<file path="src/rtl/serial_adder_seq.sv">
// serial_adder_seq: multi-cycle add/subtract. WIDTH-bit operands are consumed
// CHUNK bits per clock through one CHUNK-bit adder slice. The carry is held in
// a register between chunks. Result bits are shifted into the vacated top of
// the A operand register, so no separate accumulator is needed.
module serial_adder_seq #(
    parameter int WIDTH = 8,
    parameter int CHUNK = 1
) (
    input  logic             clk,
    input  logic             rst_n,
    input  logic             start,
    input  logic             sub,
    input  logic [WIDTH-1:0] A,
    input  logic [WIDTH-1:0] B,
    input  logic             C,
    output logic             busy,
    output logic             done,
    output logic [WIDTH-1:0] sum,
    output logic             cout,
    output logic             ovf
);

    localparam int N  = WIDTH / CHUNK;
    localparam int CW = (N > 1) ? $clog2(N) : 1;
    localparam logic [CW-1:0] LAST = CW'(N - 1);

    generate
        if (WIDTH < 1 || CHUNK < 1 || (WIDTH % CHUNK) != 0) begin : g_bad_params
            $error("serial_adder_seq: WIDTH must be >= 1 and a multiple of CHUNK");
        end
    endgenerate

    typedef enum logic {IDLE, RUN} state_t;

    state_t           state, state_nxt;
    logic [WIDTH-1:0] opa, opb;      // opa also collects result bits from the top
    logic [WIDTH-1:0] opa_nxt;
    logic             carry;
    logic [CW-1:0]    count;
    logic             last;
    logic [CHUNK:0]   csum;          // {chunk carry-out, chunk sum}
    logic             cmsb;          // carry into the chunk's top bit

    // One CHUNK-bit slice of the adder, fed from the low end of the operands
    assign csum = {1'b0, opa[CHUNK-1:0]} + {1'b0, opb[CHUNK-1:0]} + {{CHUNK{1'b0}}, carry};
    assign cmsb = csum[CHUNK-1] ^ opa[CHUNK-1] ^ opb[CHUNK-1];
    assign last = (count == LAST);
    assign busy = (state == RUN);

    generate
        if (CHUNK == WIDTH) begin : g_single
            assign opa_nxt = csum[CHUNK-1:0];
        end else begin : g_multi
            assign opa_nxt = {csum[CHUNK-1:0], opa[WIDTH-1:CHUNK]};
        end
    endgenerate

    // State register
    always_ff @(posedge clk or negedge rst_n) begin
        if (!rst_n) state <= IDLE;
        else        state <= state_nxt;
    end

    // Next state: start only matters in IDLE, RUN ends after the last chunk
    always_comb begin
        state_nxt = state;
        case (state)
            IDLE:    if (start) state_nxt = RUN;
            RUN:     if (last)  state_nxt = IDLE;
            default: state_nxt = IDLE;
        endcase
    end

    // Operand latch, per-chunk shift/add, and result registers updated only at the end
    always_ff @(posedge clk or negedge rst_n) begin
        if (!rst_n) begin
            opa   <= '0;
            opb   <= '0;
            carry <= 1'b0;
            count <= '0;
            done  <= 1'b0;
            sum   <= '0;
            cout  <= 1'b0;
            ovf   <= 1'b0;
        end else begin
            done <= 1'b0;
            if (state == IDLE) begin
                if (start) begin
                    opa   <= A;
                    opb   <= sub ? ~B : B;
                    carry <= sub ? 1'b1 : C;
                    count <= '0;
                end
            end else begin
                opa   <= opa_nxt;
                opb   <= opb >> CHUNK;
                carry <= csum[CHUNK];
                count <= count + CW'(1);
                if (last) begin
                    done <= 1'b1;
                    sum  <= opa_nxt;
                    cout <= csum[CHUNK];
                    ovf  <= csum[CHUNK] ^ cmsb;
                end
            end
        end
    end

endmodule

</file>
<file path="config.mk">
export PLATFORM = ihp-sg13g2
export DESIGN_NAME = serial_adder_seq
export DESIGN_NICKNAME = d
export VERILOG_FILES = /design/src/rtl/serial_adder_seq.sv
export SDC_FILE = /design/constraint.sdc
export NUM_CORES = 1
export LEC_CHECK = 0
export BUFFER_PORTS_ARGS = -buffer_cell sg13g2_buf_2
export CELL_PAD_IN_SITES_DETAIL_PLACEMENT = 0
export CELL_PAD_IN_SITES_GLOBAL_PLACEMENT = 2
export CORE_MARGIN = 24
export CORE_UTILIZATION = 30
export DETAILED_ROUTE_END_ITERATION = 8
export PLACE_DENSITY = 0.77
export SLEW_MARGIN = 20
export SYNTH_ARGS = -nofsm -noshare
export SYNTH_HDL_FRONTEND = slang
export SYNTH_SLANG_ARGS = --single-unit
</file>
<file path="constraint.sdc">
create_clock -name clk -period 2.1 [get_ports clk]
set_clock_uncertainty 0.15 [all_clocks]
set_input_delay 0 -clock clk [delete_from_list [all_inputs] [get_ports clk]]
set_output_delay 0 -clock clk [all_outputs]
set_load 0.02 [all_outputs]
</file>
# [Yosys cells after proc, flatten, opt, wreduce, memory -nomap -nowiden]
# Cells that the tools add are included.
[totals] reg_bits=32 latch_bits=0 mem_bits_rw=0 mem_bits_ro=0 output_inout_bits=12 wordCells=35 mem_count=0
[classes] n_addsub=3 mul=0 n_div=0 n_lt_le_gt_ge=0 n_eq_ne=1 shifts=0 n_mux=15 bitwise=5 n_reduce_logical=2
[ops] cell="8-bit 2-to-1 mux" n=5
[ops] cell="8-bit inverter" n=1
[ops] cell="1-bit 2-to-1 mux" n=7
[ops] cell="3-bit 2-to-1 mux" n=2
[ops] cell="3-bit by 1-bit adder with 3-bit output (second input constant)" n=1
[ops] cell="3-bit equality test (second input constant)" n=1
[ops] cell="1-bit bitwise XOR" n=3
[ops] cell="1-bit by 1-bit adder with 2-bit output" n=1
[ops] cell="2-bit by 1-bit adder with 2-bit output" n=1
[ops] cell="1-bit one-hot mux with 2 select lines" n=1
[ops] cell="2-bit AND reduction" n=1
[ops] cell="2-bit nonzero test" n=1
[ops] cell="1-bit inverter" n=1

# [Logic depth before layout (Yosys ltp)]
# Gate-level depths: netlist (run 1).
[depth] ltp_word=5 ltp_mapped=5

# [Worst setup path before layout (run 1)]
# OpenSTA, ideal clock, no wires.
[synth_path] kind="register to register" startpoint="register state (netlist: busy)" endpoint="register cout" setup_ns=0.122 arrival_time_ns=0.658 slack_ns=1.170 path_stages_with_launch=5 synth_period_minus_slack_ns=0.930 path_cell_list="dfrbpq_1 -> nand4_1 -> buf_4 -> inv_4 -> mux2_1"
[synth_via] elab_chain_cells=1
[synth_rtl] element="start: declaration" line="35" source="state_t state, state_nxt;"
[synth_rtl] element="start signal: assignment" line="61" source="else state <= state_nxt;"
[synth_rtl] element="2-bit AND reduction (no line)"
[synth_rtl] element="end signal: assignment" line="102" source="cout <= csum[CHUNK];"
[synth_rtl] element="end: declaration" line="19" source="output logic cout,"
# No other way between the ends.
# A chain may end at the register's enable or synchronous reset.

# [Worst setup path after layout (run 1)]
[layout_path] startpoint="input port start" endpoint="register opa[5]"
[layout_via] elab_chain_cells=1
[layout_rtl] element="start: declaration" line="11" source="input logic start,"
[layout_rtl] element="2-bit nonzero test (no line)"
[layout_rtl] element="end signal: assignment" line="95" source="opa <= opa_nxt;"
[layout_rtl] element="end: declaration" line="36" source="logic [WIDTH-1:0] opa, opb;"
# No other way between the ends.

==> flow_metrics.py, run 1 <==
metrics = {
    "worst_setup_path": {
        "required_ps": 2050,
        "worstPathArrival_ps": 1120,
        "critical_path_class": "in2reg",
        "crit_fanout": 8,
        "crit_path_start_kind": "input pin",
        "worstSetupEndpointType": "register",
    },
    "clock_network": {
        "clockBufferDepth": 2,
        "cts_tree": "done",
        "cts.clk_slew.worst_paths_ps": 40,
        "ctsHoldBuffers": 20,
        "cts_resized": 0,
        "cts_sinks": 32,
        "cts_setup_buffers": 0,
        "htree_levels": 3,
        "root_buffer": "buf_4",
        "clock_latency_ps": 220,
        "cts_made_buffers": 9,
    },
    "final_layout": {
        "area_delta_synth_final_pct": 27.0,
        "drive_above_1_share": 0.203,
        "final_util": 0.407,
        "antenna_cells": 0,
        "fin_nets": 230,
        "n_fill_cell": 538,
    },
    "timing": {
        "relSlewSlack": 0.900,
        "drv_slew": 0,
        "period_minus_slack_ps": 1170,
        "finalSetupViolations": 0,
        "drv_fanout": 0,
        "period_share": 0.559,
        "rsz0062_at_grt": "no",
        "tightest_slew_ps": 252,
        "final-hold-violation-count": 0,
        "setup_tns_ps": 0,
        "fmax_mhz": 852,
    },
    "floorplan": {
        "ios": 33,
        "n_tap_cell": 0,
        "dieWidth_um": 144,
        "fp-row-count": 24,
        "core_um2": 8710,
        "fp.dieArea_um2": 20900,
        "die-height_um": 144,
        "start_util": 0.320,
    },
    "grt": {
        "antenna_found_initial": 0,
        "grt_util_all_layers": 0.0354,
        "grt_pass1_vias": 1222,
        "grt_pass1_wl_mm": 8.16,
        "overflow": 0,
        "grt_max_degree": 9,
    },
    "yosys": {
        "syn_area_per_cell_um2": 19.9,
        "synth_cell_type_count": 18,
        "synth_nets": 161,
        "yosys_register_bits": 32,
        "syn_area_um2": 2790,
        "dominantRegCellSynth": "dfrbpq_1",
        "ys_warn_count": 1,
        "synthTopCellsByArea": "dfrbpq_1 56%, mux2_1 14%, a21oi_1 5.5%",
        "ys_top_cells_by_count": "32 x dfrbpq_1, 21 x mux2_1, 17 x a21oi_1",
        "netlist_instances": 140,
        "synth_top_cell_area_share": 0.562,
        "synth_largest_area_cell": "dfrbpq_1",
        "yosysMostFrequentCell": "dfrbpq_1",
        "synth.yosys.seq_area_share": 0.562,
    },
    "worst_hold_path": {
        "holdCritPathClass": "in2reg",
    },
    "detailed_routing": {
        "wirelength_mm": 5.04,
        "wl_metal2_mm": 3.08,
        "route.metal4.wl_um": 72,
        "drt_iter0_markers": 55,
        "post-route-drc-count": 0,
        "wl_per_cell_um": 24.4,
        "ant_nets": 0,
        "route.metal3.wl_mm": 1.89,
        "post_drt_via_cell_ratio": 5.43,
        "drtPass1Iterations": 4,
        "vias": 1125,
    },
    "power_and_ir_drop": {
        "ir_drop_mv": 3.93,
        "power_leakage_nw": 346,
        "fin_total_pwr_w": 0.00227,
        "power.density_nw_per_um2": 640,
    },
    "job": {
        "cap_violations": 0,
    },
    "placed_design": {
        "place_hpwl_mm": 3.84,
        "globalplace.congestion": 0.469,
        "io_buffers": 32,
    },
    "run_status": {
        "status": "complete, no violations",
    },
}
[cell families after synthesis]
logic type | share of synthesized area
mux | 0.137
compound gates | 0.0910
buf+inv | 0.0429
flops | 0.562
xor+xnor | 0.0624
simple gates | 0.105
[placed cells by master, fill, tap and decap left out]
cell type      Yosys  layout
dlygate4sd3_1      0      20
buf_2              4      32
nand2_1            9       9
inv_1              1       1
inv_4              1       1
nand2b_1           4       4
nor2_1            12      12
nand4_1            1       1
a21oi_1           17      17
xnor2_1           10      10
buf_1              2      15
xor2_1             2       2
nor2b_1            9       9
buf_4              2       9
mux2_1            21      21
nand3b_1           1       1
o21ai_1           11      11
dfrbpq_1          32      32
[area by class of cell]
class | instances | area (um2) | share of cell area
inverters | 2 | 16.3 | 0.00461
flip-flops and latches | 32 | 1570 | 0.442
clock buffers | 9 | 131 | 0.0369
repair buffers | 67 | 726 | 0.205
multi-input cells | 97 | 1100 | 0.311
[worst max-delay path: stages]
cell and delay (ps):
dlygate4sd3_1 350, buf_2 110, buf_1 160, buf_1 140, buf_1 170, nor2b_1 60
a21oi_1 70, o21ai_1 60
[through the flow]
| step | instances | hold WS (ps) | cell area (um2) | setup WS, ps |
|---|---|---|---|---|
| floorplan | 140 | -53.0 | 2790 | 1170 |
| global placement | 178 | 60.4 | 3090 | 1040 |
| detailed placement | 178 | 62.4 | 3090 | 1000 |
| CTS | 207 | 0.607 | 3540 | 916 |
| global route | 207 | 23.7 | 3540 | 819 |
| finish | 207 | 9.20 | 3540 | 926 |
[layer usage]
| metal | vias to the layer above | global-route usage | share of wire |
|---|---|---|---|
| Metal1 | 634 | - | - |
| Metal2 | 479 | 0.100 | 0.61 |
| Metal3 | 12 | 0.0476 | 0.37 |
| Metal4 | 0 | 0 | 0.014 |
| Metal5 | - | 0 | 0 |
[sequential cells by signal (all words and copies together), names as in the netlist]
register and cells:
opa 8, opb 8, sum 8, count 3, busy 1, carry 1, cout 1, done 1
ovf 1
[power by group]
group	switching (W)	internal [W]	total, W
combinational	0.000284	0.000367	0.000651
clock	0.000133	0.000156	0.000290
sequential	0.000120	0.00121	0.00133
[path summary, 6_finish.rpt]
check	from	end	slack (ps)	cells past startpoint
setup reg to reg	count[0]	cout	1000	4
max in group asynchronous	rst_n	opb[7]	1290	3
setup / recovery	start	opa[5]	930	8
hold / removal	sub	opb[5]	9	4
min in group asynchronous	rst_n	sum[2]	200	2
hold reg to reg	opa[7]	opa[6]	160	2
No activity file was read; power rests on OpenSTA's default activity.
==> run 2, diff against run 1 <==
PLACE_DENSITY = 0.8   (was 0.77)
clock period = 1 ns   (was 2.1 ns; I/O delays follow)
==> run 2 against run 1 <==
  * Cell count rose by 4.8%
  * First-iteration DRC count grew 36%
  * Sequential share of layout area shrank 1.6 points
  * Sequential power grew 110%
  * Global-route usage up 0.20 points
  * Non-clock buffer count rose by 10
  * Critical endpoint is now busy
  * Largest power group unchanged
==> flow_metrics.py, run 2 (synthesis gave the netlist of run 1 again) <==
metrics = {
    "timing": {
        "period_share": 0.962,
        "setup_tns_ps": 0,
        "period_minus_slack_ps": 962,
        "rsz0062_at_grt": "yes",
        "final-hold-violation-count": 0,
        "drv_fanout": 0,
        "relSlewSlack": 0.905,
        "fmax_mhz": 1040,
        "drv_slew": 0,
        "tightest_slew_ps": 238,
        "finalSetupViolations": 0,
        "worst_slack_ps": 37.9,
    },
    "detailed_routing": {
        "post_drt_via_cell_ratio": 5.55,
        "post-route-drc-count": 0,
        "ant_nets": 0,
        "vias": 1205,
        "wl_per_cell_um": 24.6,
        "drt_iter0_markers": 75,
        "wirelength_mm": 5.35,
        "drtPass1Iterations": 4,
    },
    "worst_hold_path": {
        "min-delay-start": "opa[7]",
        "holdCritPathClass": "reg2reg",
        "hold_end": "opa[6]",
        "whs_path_depth": 2,
    },
    "grt": {
        "grt_pass1_wl_mm": 8.55,
        "grt_pass1_vias": 1303,
        "overflow": 0,
        "antenna_found_initial": 0,
        "grt_max_degree": 9,
        "grt_util_all_layers": 0.0374,
    },
    "worst_setup_path": {
        "worstReg2RegEnd": "sum[7]",
        "reg2reg_depth": 4,
        "critical_path_class": "reg2out",
        "r2r_slack_ps": 60,
        "timing.rr.start": "busy",
        "worstPathArrival_ps": 810,
        "crit_path_start_kind": "register",
        "required_ps": 850,
        "crit_fanout": 8,
        "worstSetupEndpointType": "output port",
    },
    "floorplan": {
        "dieWidth_um": 144,
        "start_util": 0.320,
        "ios": 33,
        "die-height_um": 144,
        "fp-row-count": 24,
        "fp.dieArea_um2": 20900,
        "n_tap_cell": 0,
        "core_um2": 8710,
    },
    "placed_design": {
        "place_inst": 188,
        "place_hpwl_mm": 3.92,
        "globalplace.congestion": 0.467,
        "io_buffers": 32,
        "preCtsSetupSlack_ps": 22.6,
    },
    "final_layout": {
        "reg.largest.list": "opa x8, opb x8, sum x8",
        "stdcell_count": 217,
        "antenna_cells": 0,
        "layout_commonest_cell": "buf_2",
        "drive_above_1_share": 0.235,
        "area_delta_synth_final_pct": 32.0,
        "final_cell_mix": "34 x buf_2, 31 x dfrbpq_1, 21 x mux2_1",
        "fin_nets": 240,
    },
    "clock_network": {
        "cts_tree": "done",
        "cts_setup_buffers": 0,
        "clockBufferDepth": 2,
        "cts_made_buffers": 9,
        "root_buffer": "buf_4",
        "cts.clk_slew.worst_paths_ps": 40,
        "htree_levels": 3,
        "cts_sinks": 32,
        "clock_latency_ps": 220,
    },
    "power_and_ir_drop": {
        "power.density_nw_per_um2": 1330,
        "power_leakage_nw": 341,
        "ir_drop_mv": 6.24,
    },
    "job": {
        "cap_violations": 0,
    },
    "run_status": {
        "status": "complete, no violations",
    },
}
run 2: final cells by class:
cell class,instances,area [um2]
Clock buffer,9,131
Fill cell,523,5030
Inverter,2,16.3
Multi-Input combinational cell,97,1100
Sequential cell,32,1570
Timing Repair Buffer,77,864
run 2: critical path, stage by stage (launching register included):
cell and delay [ps]:
dfrbpq_1 190, buf_2 100, buf_8 90, buf_4 100, buf_4 110
run 2: what timing repair did:
item | CTS | global route
hold buffers | 20 | 0
resized for setup | 2 | 6
endpoints found under the setup margin | 3 | 10
endpoints found under the hold margin | 24 | 0
pin swaps | 0 | 1
run 2: through the flow:
step | hold WS, ps | utilization | total power, W | cell area [um2]
2_1_floorplan | -53.0 | - | 0.00372 | 2790
3_3_place_gp | 57.6 | 0.367 | 0.00417 | 3200
3_5_place_dp | 63.3 | 0.367 | 0.00422 | 3200
4_1_cts | 156 | 0.420 | 0.00492 | 3660
5_1_grt | 167 | 0.423 | 0.00517 | 3680
6_report | 154 | 0.423 | 0.00489 | 3680
run 2: routing by layer:
metal   vias up  track usage  wire [um]
Metal5        -            0          0
Metal1      651            -          -
Metal2      548        0.106       3310
Metal4        0            0         18
Metal3        6       0.0501       2020
run 2: power breakdown:
part,internal (W),switching [W]
clock network,0.000328,0.000295
registers,0.00254,0.000222
logic,0.000855,0.000652
run 2: worst max-delay path by stage:
stage	startpoint	end	slack (ps)	cells past startpoint
6_report	busy	busy	40	4
5_1_grt	busy	busy	-10	4
3_5_place_dp	count[2]	sum[7]	20	4
2_1_floorplan	busy	cout	70	4
4_1_cts	busy	busy	6	4
3_3_place_gp	count[2]	sum[7]	50	4
